==> src/rtl/uart_pkg.sv <==
// Shared types and helpers for the UART word reader: FSM state encoding,
// default byte width and the byte-counter width helper.
package uart_pkg;

  localparam int DBIT_DEFAULT = 8;

  typedef enum logic [1:0] {
    WAIT = 2'd0,
    REQ  = 2'd1,
    CAP  = 2'd2,
    HOLD = 2'd3
  } state_e;

  // Width of a counter that must be able to hold the value max_val itself.
  function automatic int cnt_width(input int max_val);
    return $clog2(max_val + 1);
  endfunction

endpackage

==> src/rtl/uart_word_timeout.sv <==
// Inter-byte timeout counter for uart_word_reader: counts while run is high,
// clears whenever run drops, and flags expiry on the TIMEOUT_CYCLES-th cycle.
module uart_word_timeout #(
  parameter int TIMEOUT_CYCLES = 1000000
) (
  input  logic clk,
  input  logic reset,
  input  logic run,
  output logic expire
);

  localparam int            TW   = $clog2(TIMEOUT_CYCLES + 1);
  localparam logic [TW-1:0] LAST = TW'(TIMEOUT_CYCLES - 1);

  logic [TW-1:0] cnt_q, cnt_d;

  assign expire = run && (cnt_q == LAST);

  // Wrapping back to zero on expiry keeps a stale count from leaking into the next word.
  always_comb begin
    cnt_d = '0;
    if (run && (cnt_q != LAST)) begin
      cnt_d = cnt_q + 1'b1;
    end
  end

  always_ff @(posedge clk or posedge reset) begin
    if (reset) begin
      cnt_q <= '0;
    end else begin
      cnt_q <= cnt_d;
    end
  end

endmodule

==> src/rtl/uart_word_reader.sv <==
// Pops bytes from the UART RX FIFO and assembles WORD_BYTES of them into one
// word offered on a valid/ready handshake. Optional timeout: UART_WORD_TIMEOUT_EN.
module uart_word_reader
  import uart_pkg::*;
#(
  parameter int DBIT           = DBIT_DEFAULT,
  parameter int WORD_BYTES     = 4,
  parameter bit MSB_FIRST      = 1'b1,
  parameter int TIMEOUT_CYCLES = 1000000
) (
  input  logic                             clk,
  input  logic                             reset,
  input  logic                             rx_empty,
  input  logic [DBIT-1:0]                  r_data,
  output logic                             rd_uart,
  input  logic                             flush,
  output logic [DBIT*WORD_BYTES-1:0]       word,
  output logic                             word_valid,
  input  logic                             word_ready,
  output logic [cnt_width(WORD_BYTES)-1:0] byte_cnt,
  output logic                             timeout_err
);

  localparam int            CW   = cnt_width(WORD_BYTES);
  localparam logic [CW-1:0] FULL = CW'(WORD_BYTES);

  state_e                     state_q, state_d;
  logic [CW-1:0]              byte_cnt_q, byte_cnt_d;
  logic [DBIT*WORD_BYTES-1:0] word_q, word_d;
  logic                       timeout_hit;
  int                         slot;

`ifdef UART_WORD_TIMEOUT_EN
  logic timeout_err_q, timeout_err_d;
  logic partial;

  assign partial = (byte_cnt_q != '0) && (byte_cnt_q != FULL);

  uart_word_timeout #(
    .TIMEOUT_CYCLES(TIMEOUT_CYCLES)
  ) u_timeout (
    .clk   (clk),
    .reset (reset),
    .run   ((state_q == WAIT) && partial),
    .expire(timeout_hit)
  );

  always_comb begin
    timeout_err_d = timeout_hit;
  end

  always_ff @(posedge clk or posedge reset) begin
    if (reset) begin
      timeout_err_q <= 1'b0;
    end else begin
      timeout_err_q <= timeout_err_d;
    end
  end

  assign timeout_err = timeout_err_q;
`else
  assign timeout_hit = 1'b0;
  assign timeout_err = 1'b0;
`endif

  assign rd_uart    = (state_q == REQ);
  assign word_valid = (state_q == HOLD);
  assign word       = word_q;
  assign byte_cnt   = byte_cnt_q;

  // A timeout in WAIT beats a newly available byte; that byte starts a fresh word next cycle.
  always_comb begin
    state_d    = state_q;
    byte_cnt_d = byte_cnt_q;
    word_d     = word_q;
    slot       = MSB_FIRST ? (WORD_BYTES - 1 - int'(byte_cnt_q)) : int'(byte_cnt_q);
    case (state_q)
      WAIT: begin
        if (flush || timeout_hit) begin
          byte_cnt_d = '0;
        end else if (!rx_empty) begin
          state_d = REQ;
        end
      end
      REQ: begin
        if (flush) begin
          byte_cnt_d = '0;
          state_d    = WAIT;
        end else begin
          state_d = CAP;
        end
      end
      CAP: begin
        state_d = WAIT;
        if (flush) begin
          byte_cnt_d = '0;
        end else begin
          for (int i = 0; i < WORD_BYTES; i++) begin
            if (i == slot) begin
              word_d[i*DBIT +: DBIT] = r_data;
            end
          end
          byte_cnt_d = byte_cnt_q + 1'b1;
          if (byte_cnt_d == FULL) begin
            state_d = HOLD;
          end
        end
      end
      HOLD: begin
        if (word_ready) begin
          byte_cnt_d = '0;
          state_d    = WAIT;
        end
      end
      default: begin
        state_d = WAIT;
      end
    endcase
  end

  always_ff @(posedge clk or posedge reset) begin
    if (reset) begin
      state_q    <= WAIT;
      byte_cnt_q <= '0;
      word_q     <= '0;
    end else begin
      state_q    <= state_d;
      byte_cnt_q <= byte_cnt_d;
      word_q     <= word_d;
    end
  end

endmodule

==> config.mk <==
export PLATFORM = asap7
export DESIGN_NAME = uart_word_reader
export DESIGN_NICKNAME = d
export VERILOG_FILES = /design/src/rtl/uart_pkg.sv /design/src/rtl/uart_word_timeout.sv /design/src/rtl/uart_word_reader.sv
export SDC_FILE = /design/constraint.sdc
export NUM_CORES = 1
export LEC_CHECK = 0
export BUFFER_PORTS_ARGS = -buffer_cell BUFx2_ASAP7_75t_R
export CAP_MARGIN = 15
export CORE_MARGIN = 1
export CORE_UTILIZATION = 35
export CORNER = BC
export CTS_CLUSTER_DIAMETER = 50
export DETAILED_ROUTE_END_ITERATION = 16
export PLACE_DENSITY = 0.59
export SYNTH_ARGS = -nofsm -noshare
export SYNTH_HDL_FRONTEND = slang
export SYNTH_SLANG_ARGS = --single-unit
==> constraint.sdc <==
# times in ps, capacitances in fF
create_clock -name clk -period 230 [get_ports clk]
set_clock_uncertainty 5 [all_clocks]
set_input_delay 23 -clock clk [delete_from_list [all_inputs] [get_ports clk]]
set_output_delay 23 -clock clk [all_outputs]
set_load 1 [all_outputs]
==> results of run 1 <==
==> synthesized netlist by cell type <==
cell         count
INVx1           40
DFFASRHQNx1     37
NAND2x1         35
OA21x2          33
BUFx3            7
AO21x1           3
OR3x1            3
OR4x1            3
AND2x2           2
BUFx4f           2
OAI21x1          2
AND3x1           1
BUFx12f          1
BUFx2            1
BUFx6f           1
NAND2x2          1
NOR2x1           1
OA211x2          1
OAI22x1          1
OR2x2            1
OR2x6            1
OR5x1            1
TIEHIx1          1
TIELOx1          1
==> cell families (layout without fill, tap and decap cells) <==
group / count (synthesis) / after routing / share of synthesized area (%)
flops: 37 / 37 / 54.32
compound gates: 40 / 40 / 15.98
simple gates: 49 / 49 / 17.45
other cells: 2 / 38 / 0.3388
buf+inv: 52 / 112 / 11.91
==> state kept, by name, indices dropped and copies added, names as in the netlist <==
signal	cells
state_q	2
word	32
byte_cnt	3
==> how the worst min path moves through the flow <==
stage | start | depth (start not counted) | slack [ps] | end
CTS | word_ready | 3 | 1 | byte_cnt[1]
global placement | flush | 2 | 32 | byte_cnt[1]
finish | reset | 3 | -2 | word[30]
floorplan | flush | 1 | 13 | byte_cnt[1]
detailed placement | flush | 2 | 31 | byte_cnt[1]
global route | word_ready | 3 | 3 | byte_cnt[1]
==> stage by stage <==
stage               cells  area [µm²]
floorplan             216       27.40
global placement      321       32.03
detailed placement    321       32.03
CTS                   338       33.43
global route          338       33.43
finish                338       33.43
==> critical path: stages (launching register included) <==
cell,delay (ps)
DFFASRHQNx1,59
OR2x6,29
OR5x1,36
BUFx3,24
OA211x2,30
INVx1,6
==> area by class of cell <==
type	instances	area (µm²)	share of cell area, %
repair buffers	65	4.884	14.61
flip-flops and latches	37	14.03	41.95
clock inverters	1	0.07290	0.2181
clock buffers	6	0.5978	1.788
multi-input cells	89	8.631	25.82
well taps	62	1.808	5.408
tie cells	38	1.662	4.972
inverters	40	1.750	5.233
==> layer usage <==
layer | part of all wire (%) | wire (µm) | up-vias
M1 | - | - | 693
M6 | 0 | 0 | 0
M2 | 40 | 198 | 947
M4 | 10 | 49 | 30
M5 | 5.5 | 27 | 0
M3 | 44 | 214 | 92
M7 | 0 | 0 | -
==> report_power, final <==
part	internal [mW]	switching [mW]
clock network	0.0611	0.0799
registers	0.262	0.0318
logic	0.0986	0.0676
total	0.421	0.179
==> layout by cell type (no fill, tap or decap), types with 2 or more instances in the layout <==
| master | n |
|---|---|
| NAND2x1 | 35 |
| AND2x2 | 2 |
| INVx1 | 40 |
| TIEHIx1 | 37 |
| AO21x1 | 3 |
| OA21x2 | 33 |
| BUFx3 | 5 |
| BUFx2 | 64 |
| DFFASRHQNx1 | 37 |
| OAI21x1 | 2 |
| OR4x1 | 3 |
| OR3x1 | 3 |
==> summary.txt, run 1 <==
Power and ir drop
  – Power Density: about 18000 nW/µm²
  – Pleak: about 17 nW
  – PnR Total Power: about 600 µW
  – VDD IR max: about 3.5 mV

Logic synthesis
  – Cell taking the most area after synthesis: DFFASRHQNx1
  – Syn Inst Count: between 150 and 200
  – Post-synth top area share: a little over half
  – Cell Area, Synth: around 26 µm²
  – Sequential area share after synthesis: a little over half
  – Yosys synthesis warning count: 1
  – Avg Inst Size Synth: roughly 0.14 µm²
  – Synth top area cells: DFFASRHQNx1 54%, OA21x2 13%, NAND2x1 12%, INVx1 6.8%, BUFx3 2.4%
  – Synth Register Bits: 37
  – Yosys cell types: 24

Clock tree
  – CTS tree: done
  – Post-CTS setup buffers: 0
  – CTS Root Cell: BUFx2
  – Post-cts repair resize count: 0
  – Clock transition at path regs: 24 ps
  – Cts hold-fix bufs: 10
  – Clock Path Buffers: 2
  – H-tree depth: 2
  – Sinks on the clock net: 37
  – Cts bufs inserted: 5
  – Worst skew pair latency: 38 ps

Die
  – Die area: between 100 and 150 µm²
  – Row count: 31
  – Die Ht: between 10 and 15 µm
  – Die width: 10.59 µm
  – Starting Density: between 30% and 40%
  – I/O pin count: 51
  – Core Area: 71.41 µm²

Setup path
  – Endpoint of the worst-slack reg-to-reg timing path: state_q[1]
  – Reg2reg setup slack: roughly 30 ps
  – Worst setup SP type: flip-flop
  – Crit path capture type: flip-flop
  – Reg2reg start: state_q[1]
  – Worst Setup SP: state_q[1]
  – Critical Path Fanout Max: 11
  – Crit path arrival time: roughly 220 ps
  – CP Class: flip-flop to flip-flop
  – Critical Path End: state_q[1]
  – Worst path required time: ~250 ps
  – Worst reg2reg path depth: 5

STA
  – Tmin final: 200.3 ps
  – Unrepaired setup endpoints after global routing: false
  – Final hold violations: 6
  – Slew headroom: between 60 and 70%
  – Final period util: ~87%
  – Post-Route Setup TNS: 0 ps
  – Fin. max-slew vios: 0
  – Measured slew at the worst slew-check pin: 96.58 ps
  – Final worst setup slack: around 30 ps
  – Final setup vio count: 0
  – Hold Slack: -2.399 ps
  – F_max: about 5000 MHz

Finish
  – Nets: about 290
  – # diodes: 0
  – Area growth syn-to-layout: 29.48%
  – Final Util: between 40 and 50%
  – Layout fillers: between 400 and 500
  – Share of layout cells above drive strength 1: around two fifths

Route
  – DRC violations left: 0
  – DR vias/cell: between 5 and 6
  – WL final: 490 µm
  – Post-DRT Antenna Nets: 0
  – DR pass1 iterations: 3
  – Vias: roughly 1.8k
  – DR WL/cell: 1.450 µm
  – Starting DRT DRC Count: 50

Global route
  – M2 usage: 12.31%
  – M4 Usage GRT: ~3.0%
  – M3 usage in global routing: 9.812%
  – Vias in the first global route: approximately 1.7k
  – Pin count of the biggest net entering global routing: 38
  – Total GRT Usage: 5.567%
  – GRT Max-Usage Layer: M2
  – Total gr overflow: 0
  – Global-route wire length before repair: 790 µm

Worst hold path
  – HP Class: primary input to asynchronous set/reset pin

Placed design
  – DP HPWL: ~360 µm
  – Placer congestion estimate: 0.5601
  – Worst slack at placement: 32.16 ps
  – Port bufs: 49

Job
  – Max-cap violations: 0

Status
  – Failing checks: negative hold slack
  – Status: complete, but fails checks
Power figures use the tool's default switching activity.
==> inputs of run 2 (changes only) <==
--- a/config.mk
+++ b/config.mk
@@ -13,6 +13,7 @@
 export CTS_CLUSTER_DIAMETER = 50
 export DETAILED_ROUTE_END_ITERATION = 16
 export PLACE_DENSITY = 0.59
+export RECOVER_POWER = 25
 export SYNTH_ARGS = -nofsm -noshare
 export SYNTH_HDL_FRONTEND = slang
 export SYNTH_SLANG_ARGS = --single-unit
==> run 2 against run 1 <==
  * Critical endpoint unchanged
  * Routed wire length down 0.20%
  * The flow now finishes without violations
  * Total power about the same
  * Critical path depth unchanged
  * Sequential cell count unchanged
==> summary.txt, run 2 (synthesis gave the netlist of run 1 again) <==
Setup path
  – CP Class: flip-flop to flip-flop
  – Cell breakdown of the critical path: OR2x6, OR5x1, BUFx3, OA211x2, INVx1
  – Slowest-stage cell, CP: DFFASRHQNx1
  – CP top delay family: simple AND/OR/NAND/NOR gates
  – Worst path required time: 253 ps
  – Crit path arrival time: around 220 ps
  – Crit path capture type: flip-flop
  – CP max stage delay: 59 ps
  – Critical Path Fanout Max: 11
  – Worst setup SP type: flip-flop
  – CP bufs+invs: 2

Clock tree
  – CTS tree: done
  – Cts bufs inserted: 5
  – Sinks on the clock net: 37
  – Clock transition at path regs: between 20 and 25 ps
  – Post-cts repair resize count: 0
  – Worst skew pair latency: ~38 ps
  – H-tree depth: 2
  – CTS Root Cell: BUFx2
  – Clock Path Buffers: 2

Worst hold path
  – HP Class: primary input to flip-flop

Finish
  – Number of flip-flops in the largest register: 32
  – # diodes: 0
  – Share of layout cells above drive strength 1: 40.22%
  – Final Util: 46.79%
  – Commonest non-fill, non-tap cell in the layout: BUFx2
  – Most frequent cells in the layout: 65 x BUFx2, 40 x INVx1, 37 x DFFASRHQNx1, 37 x TIEHIx1, 35 x NAND2x1
  – Area growth syn-to-layout: 29.42%
  – Nets: 289

Job
  – Max-cap violations: 0

Route
  – Starting DRT DRC Count: 49
  – DR WL/cell: between 1 and 1.5 µm
  – DRC violations left: 0
  – WL final: between 400 and 500 µm
  – DR vias/cell: between 5 and 6
  – Post-DRT Antenna Nets: 0
  – Vias: between 1.5k and 2k
  – DR pass1 iterations: 3

Die
  – Die width: roughly 11 µm
  – Core Area: slightly above 70 µm²
  – Die Ht: 10.59 µm
  – Die area: roughly 110 µm²
  – Starting Density: 36.16%
  – I/O pin count: 51
  – Row count: 31

STA
  – Slew headroom: roughly 62%
  – Unrepaired setup endpoints after global routing: false
  – Final period util: ~87%
  – Tmin final: around 200 ps
  – Measured slew at the worst slew-check pin: approximately 120 ps
  – Final setup vio count: 0
  – Fin. max-slew vios: 0
  – Post-Route Setup TNS: 0 ps
  – F_max: ~5000 MHz
  – Final hold violations: 0

Status
  – Status: complete, no violations

Global route
  – Total gr overflow: 0
  – Pin count of the biggest net entering global routing: 38
  – Vias in the first global route: 1668
  – Total GRT Usage: 5.567%
  – Global-route wire length before repair: between 700 and 800 µm

Power and ir drop
  – Pleak: between 15 and 20 nW
  – VDD IR max: approximately 3.5 mV
  – Power Density: around 18000 nW/µm²

Placed design
  – Port bufs: between 40 and 50
  – DP HPWL: between 300 and 400 µm
  – Placer congestion estimate: 0.5601
## run 2: routing by layer
layer | wire length [µm] | track usage [%] | up-vias
M1 | - | - | 693
M5 | 27 | 2.454 | 0
M7 | 0 | 0 | -
M4 | 47 | 3.012 | 30
M3 | 214 | 9.812 | 88
M6 | 0 | 0 | 0
M2 | 199 | 12.31 | 949
## run 2: area by class of cell
class | instances | area [µm²]
tap | 62 | 1.808
tie | 38 | 1.662
timing repair buffer | 65 | 4.870
sequential | 37 | 14.03
clock buffer | 6 | 0.5978
fill | 449 | 38.00
clock inverter | 1 | 0.07290
inverter | 40 | 1.750
multi-input combinational | 89 | 8.631
## run 2: what timing repair did
item                                   in CTS  in global routing
endpoints found under the hold margin      33                  0
setup buffers                               0                  0
hold buffers                               10                  0
## run 2: where the power goes
part	internal [mW]	switching [mW]	total, mW
sequential	0.262	0.0318	0.293
clock	0.0611	0.0800	0.141
combinational	0.0985	0.0676	0.166
total	0.421	0.179	0.601
## run 2: metrics by stage
| step | area, µm² | cells | setup slack (ps) | total power [mW] | hold slack (ps) |
|---|---|---|---|---|---|
| after CTS | 33.43 | 338 | 30.03 | 0.6075 | 1.397 |
| final | 33.42 | 338 | 29.70 | 0.6006 | 2.377 |
| after floorplan | 27.40 | 216 | 40.02 | 0.4051 | 12.89 |
| after global routing | 33.42 | 338 | 25.96 | 0.6234 | 2.677 |
| after detailed placement | 32.03 | 321 | 32.16 | 0.4645 | 31.33 |
| after global placement | 32.03 | 321 | 32.80 | 0.4643 | 31.81 |
## run 2: final timing paths
| kind | startpoint | end | slack, ps | cells after the start |
|---|---|---|---|---|
| max in group asynchronous | reset | byte_cnt[0] | 179 | 3 |
| setup / recovery | state_q[1] | state_q[1] | 30 | 5 |
| setup reg to reg | state_q[1] | state_q[1] | 30 | 5 |
| hold reg to reg | word[25] | word[25] | 44 | 2 |
| hold / removal | word_ready | byte_cnt[1] | 2 | 3 |
| min in group asynchronous | reset | word[30] | 13 | 3 |
## run 2: worst register-to-register path, stage by stage, from the launching register on
cell,delay [ps]
DFFASRHQNx1,59
OR2x6,29
OR5x1,36
BUFx3,24
OA211x2,31
INVx1,6
==> inputs of run 3 (changes only) <==
--- a/config.mk
+++ b/config.mk
@@ -12,6 +12,7 @@
 export CORNER = BC
 export CTS_CLUSTER_DIAMETER = 50
 export DETAILED_ROUTE_END_ITERATION = 16
+export HOLD_SLACK_MARGIN = 12.0
 export PLACE_DENSITY = 0.59
 export RECOVER_POWER = 25
 export SYNTH_ARGS = -nofsm -noshare
==> run 3 against run 2 <==
  * Routed wire length rose by 1.2%
  * Sequential share of layout area is 0.98 points lower
  * Total power rose by 0.72%
  * Critical path type unchanged
  * Critical path depth did not move
  * Setup slack better by 0.066 ps
  * Largest cell class unchanged
  * Register-to-register slack hardly changed
  * Utilization is 1.1 points higher
  * Combinational power is 2% higher
==> summary.txt, run 3 (synthesis gave the netlist of run 1 again) <==
Placed design
  – Post-DP Area: about 32 µm²
  – Placer congestion estimate: 0.5601
  – Worst slack at placement: around 32 ps
  – DP Cell Count: between 300 and 400
  – DP HPWL: roughly 360 µm
  – Port bufs: 49

Clock tree
  – Worst skew pair latency: 38 ps
  – H-tree depth: 2
  – Post-CTS setup buffers: 0
  – Clock transition at path regs: 24 ps
  – Post-cts repair resize count: 0
  – Cts bufs inserted: 5
  – CTS tree: done
  – CTS Root Cell: BUFx2
  – Clock Path Buffers: 2
  – Cts hold-fix bufs: 21
  – Sinks on the clock net: 37

Route
  – Post-DRT Antenna Nets: 0
  – Vias: between 1.5k and 2k
  – DR WL/cell: 1.418 µm
  – Starting DRT DRC Count: between 40 and 50
  – DRC violations left: 0
  – WL final: around 500 µm
  – DR vias/cell: 5.218
  – DR pass1 iterations: 3

Status
  – Status: complete, no violations

STA
  – Final period util: a little under 90%
  – Final hold violations: 0
  – F_max: around 5000 MHz
  – Slew headroom: about 60%
  – Final worst setup slack: between 20 and 30 ps
  – Measured slew at the worst slew-check pin: 124.6 ps
  – Post-Route Setup TNS: 0 ps
  – Fin. max-slew vios: 0
  – Unrepaired setup endpoints after global routing: false
  – Final setup vio count: 0
  – Hold Slack: roughly 15 ps
  – Tmin final: about 200 ps

Setup path
  – Worst setup SP type: flip-flop
  – Reg2reg start: state_q[1]
  – Critical Path Fanout Max: 11
  – Slowest-stage cell, CP: DFFASRHQNx1
  – Crit path arrival time: between 200 and 250 ps
  – Worst Setup SP: state_q[1]
  – CP max stage delay: 59 ps
  – CP Class: flip-flop to flip-flop
  – Worst path required time: between 200 and 300 ps
  – Crit path capture type: flip-flop
  – Cell breakdown of the critical path: OR2x6, OR5x1, BUFx3, OA211x2, INVx1

Finish
  – Post-route insts no fill: 349
  – Commonest non-fill, non-tap cell in the layout: BUFx2
  – Layout fillers: 452
  – # diodes: 0
  – Number of flip-flops in the largest register: 32
  – Nets: 300
  – Most frequent cells in the layout: 76 x BUFx2, 40 x INVx1, 37 x DFFASRHQNx1, 37 x TIEHIx1, 35 x NAND2x1
  – Share of layout cells above drive strength 1: a little over two fifths
  – Final Util: 47.92%
  – Area growth syn-to-layout: 32.53%
  – Finished layout cell area: ~34 µm²

Power and ir drop
  – PnR Total Power: ~600 µW
  – VDD IR max: 3.557 mV
  – Power Density: about 18000 nW/µm²
  – Pleak: approximately 17 nW

Die
  – Starting Density: between 30% and 40%
  – Core Area: around 70 µm²
  – Row count: 31
  – Die Ht: between 10 and 15 µm
  – Die width: about 11 µm
  – Die area: 112.1 µm²
  – I/O pin count: 51

Global route
  – Pin count of the biggest net entering global routing: 38
  – Total GRT Usage: 5.619%
  – Total gr overflow: 0
  – Vias in the first global route: around 1.7k
  – Global-route wire length before repair: 801 µm

Worst hold path
  – HP Class: primary input to flip-flop
  – Hold path startpoint: word_ready

Job
  – Max-cap violations: 0
run 3: cell types whose count changed in the layout (fill, tap and decap cells not counted), sizes merged:
cell  delta
BUF     +11
run 3: layer usage:
metal,track usage (%),vias up,wire length [µm]
M3,9.896,92,218
M7,0,-,0
M2,12.45,984,200
M6,0,0,0
M4,3.048,30,49
M1,-,715,-
M5,2.454,0,26
run 3: critical path: cells and delay by family, from the launching register on:
family / cells / cell delay, ps
buffers and inverters: 2 / 30
AOI/OAI and AO/OA: 1 / 30
DFF: 1 / 59
and+or+nand+nor: 2 / 64
run 3: final timing paths:
| check | endpoint | slack, ps | cells past startpoint |
|---|---|---|---|
| max in group asynchronous | word[27] | 166 | 4 |
| setup / recovery | state_q[1] | 30 | 5 |
| hold / removal | byte_cnt[1] | 15 | 4 |
| hold reg to reg | word[7] | 44 | 2 |
| min in group asynchronous | byte_cnt[1] | 24 | 4 |
| setup reg to reg | state_q[1] | 30 | 5 |
run 3: area by class of cell:
class | instances | area, µm² | share of cell area, %
clock buffers | 6 | 0.5978 | 1.747
inverters | 40 | 1.750 | 5.113
well taps | 62 | 1.808 | 5.283
repair buffers | 76 | 5.672 | 16.57
clock inverters | 1 | 0.07290 | 0.2130
tie cells | 38 | 1.662 | 4.857
multi-input cells | 89 | 8.631 | 25.22
flip-flops and latches | 37 | 14.03 | 40.99
run 3: power by group:
part	internal, mW	switching (mW)	total, mW
combinational	0.101	0.0686	0.170
sequential	0.262	0.0319	0.294
clock	0.0611	0.0803	0.141
total	0.424	0.181	0.605
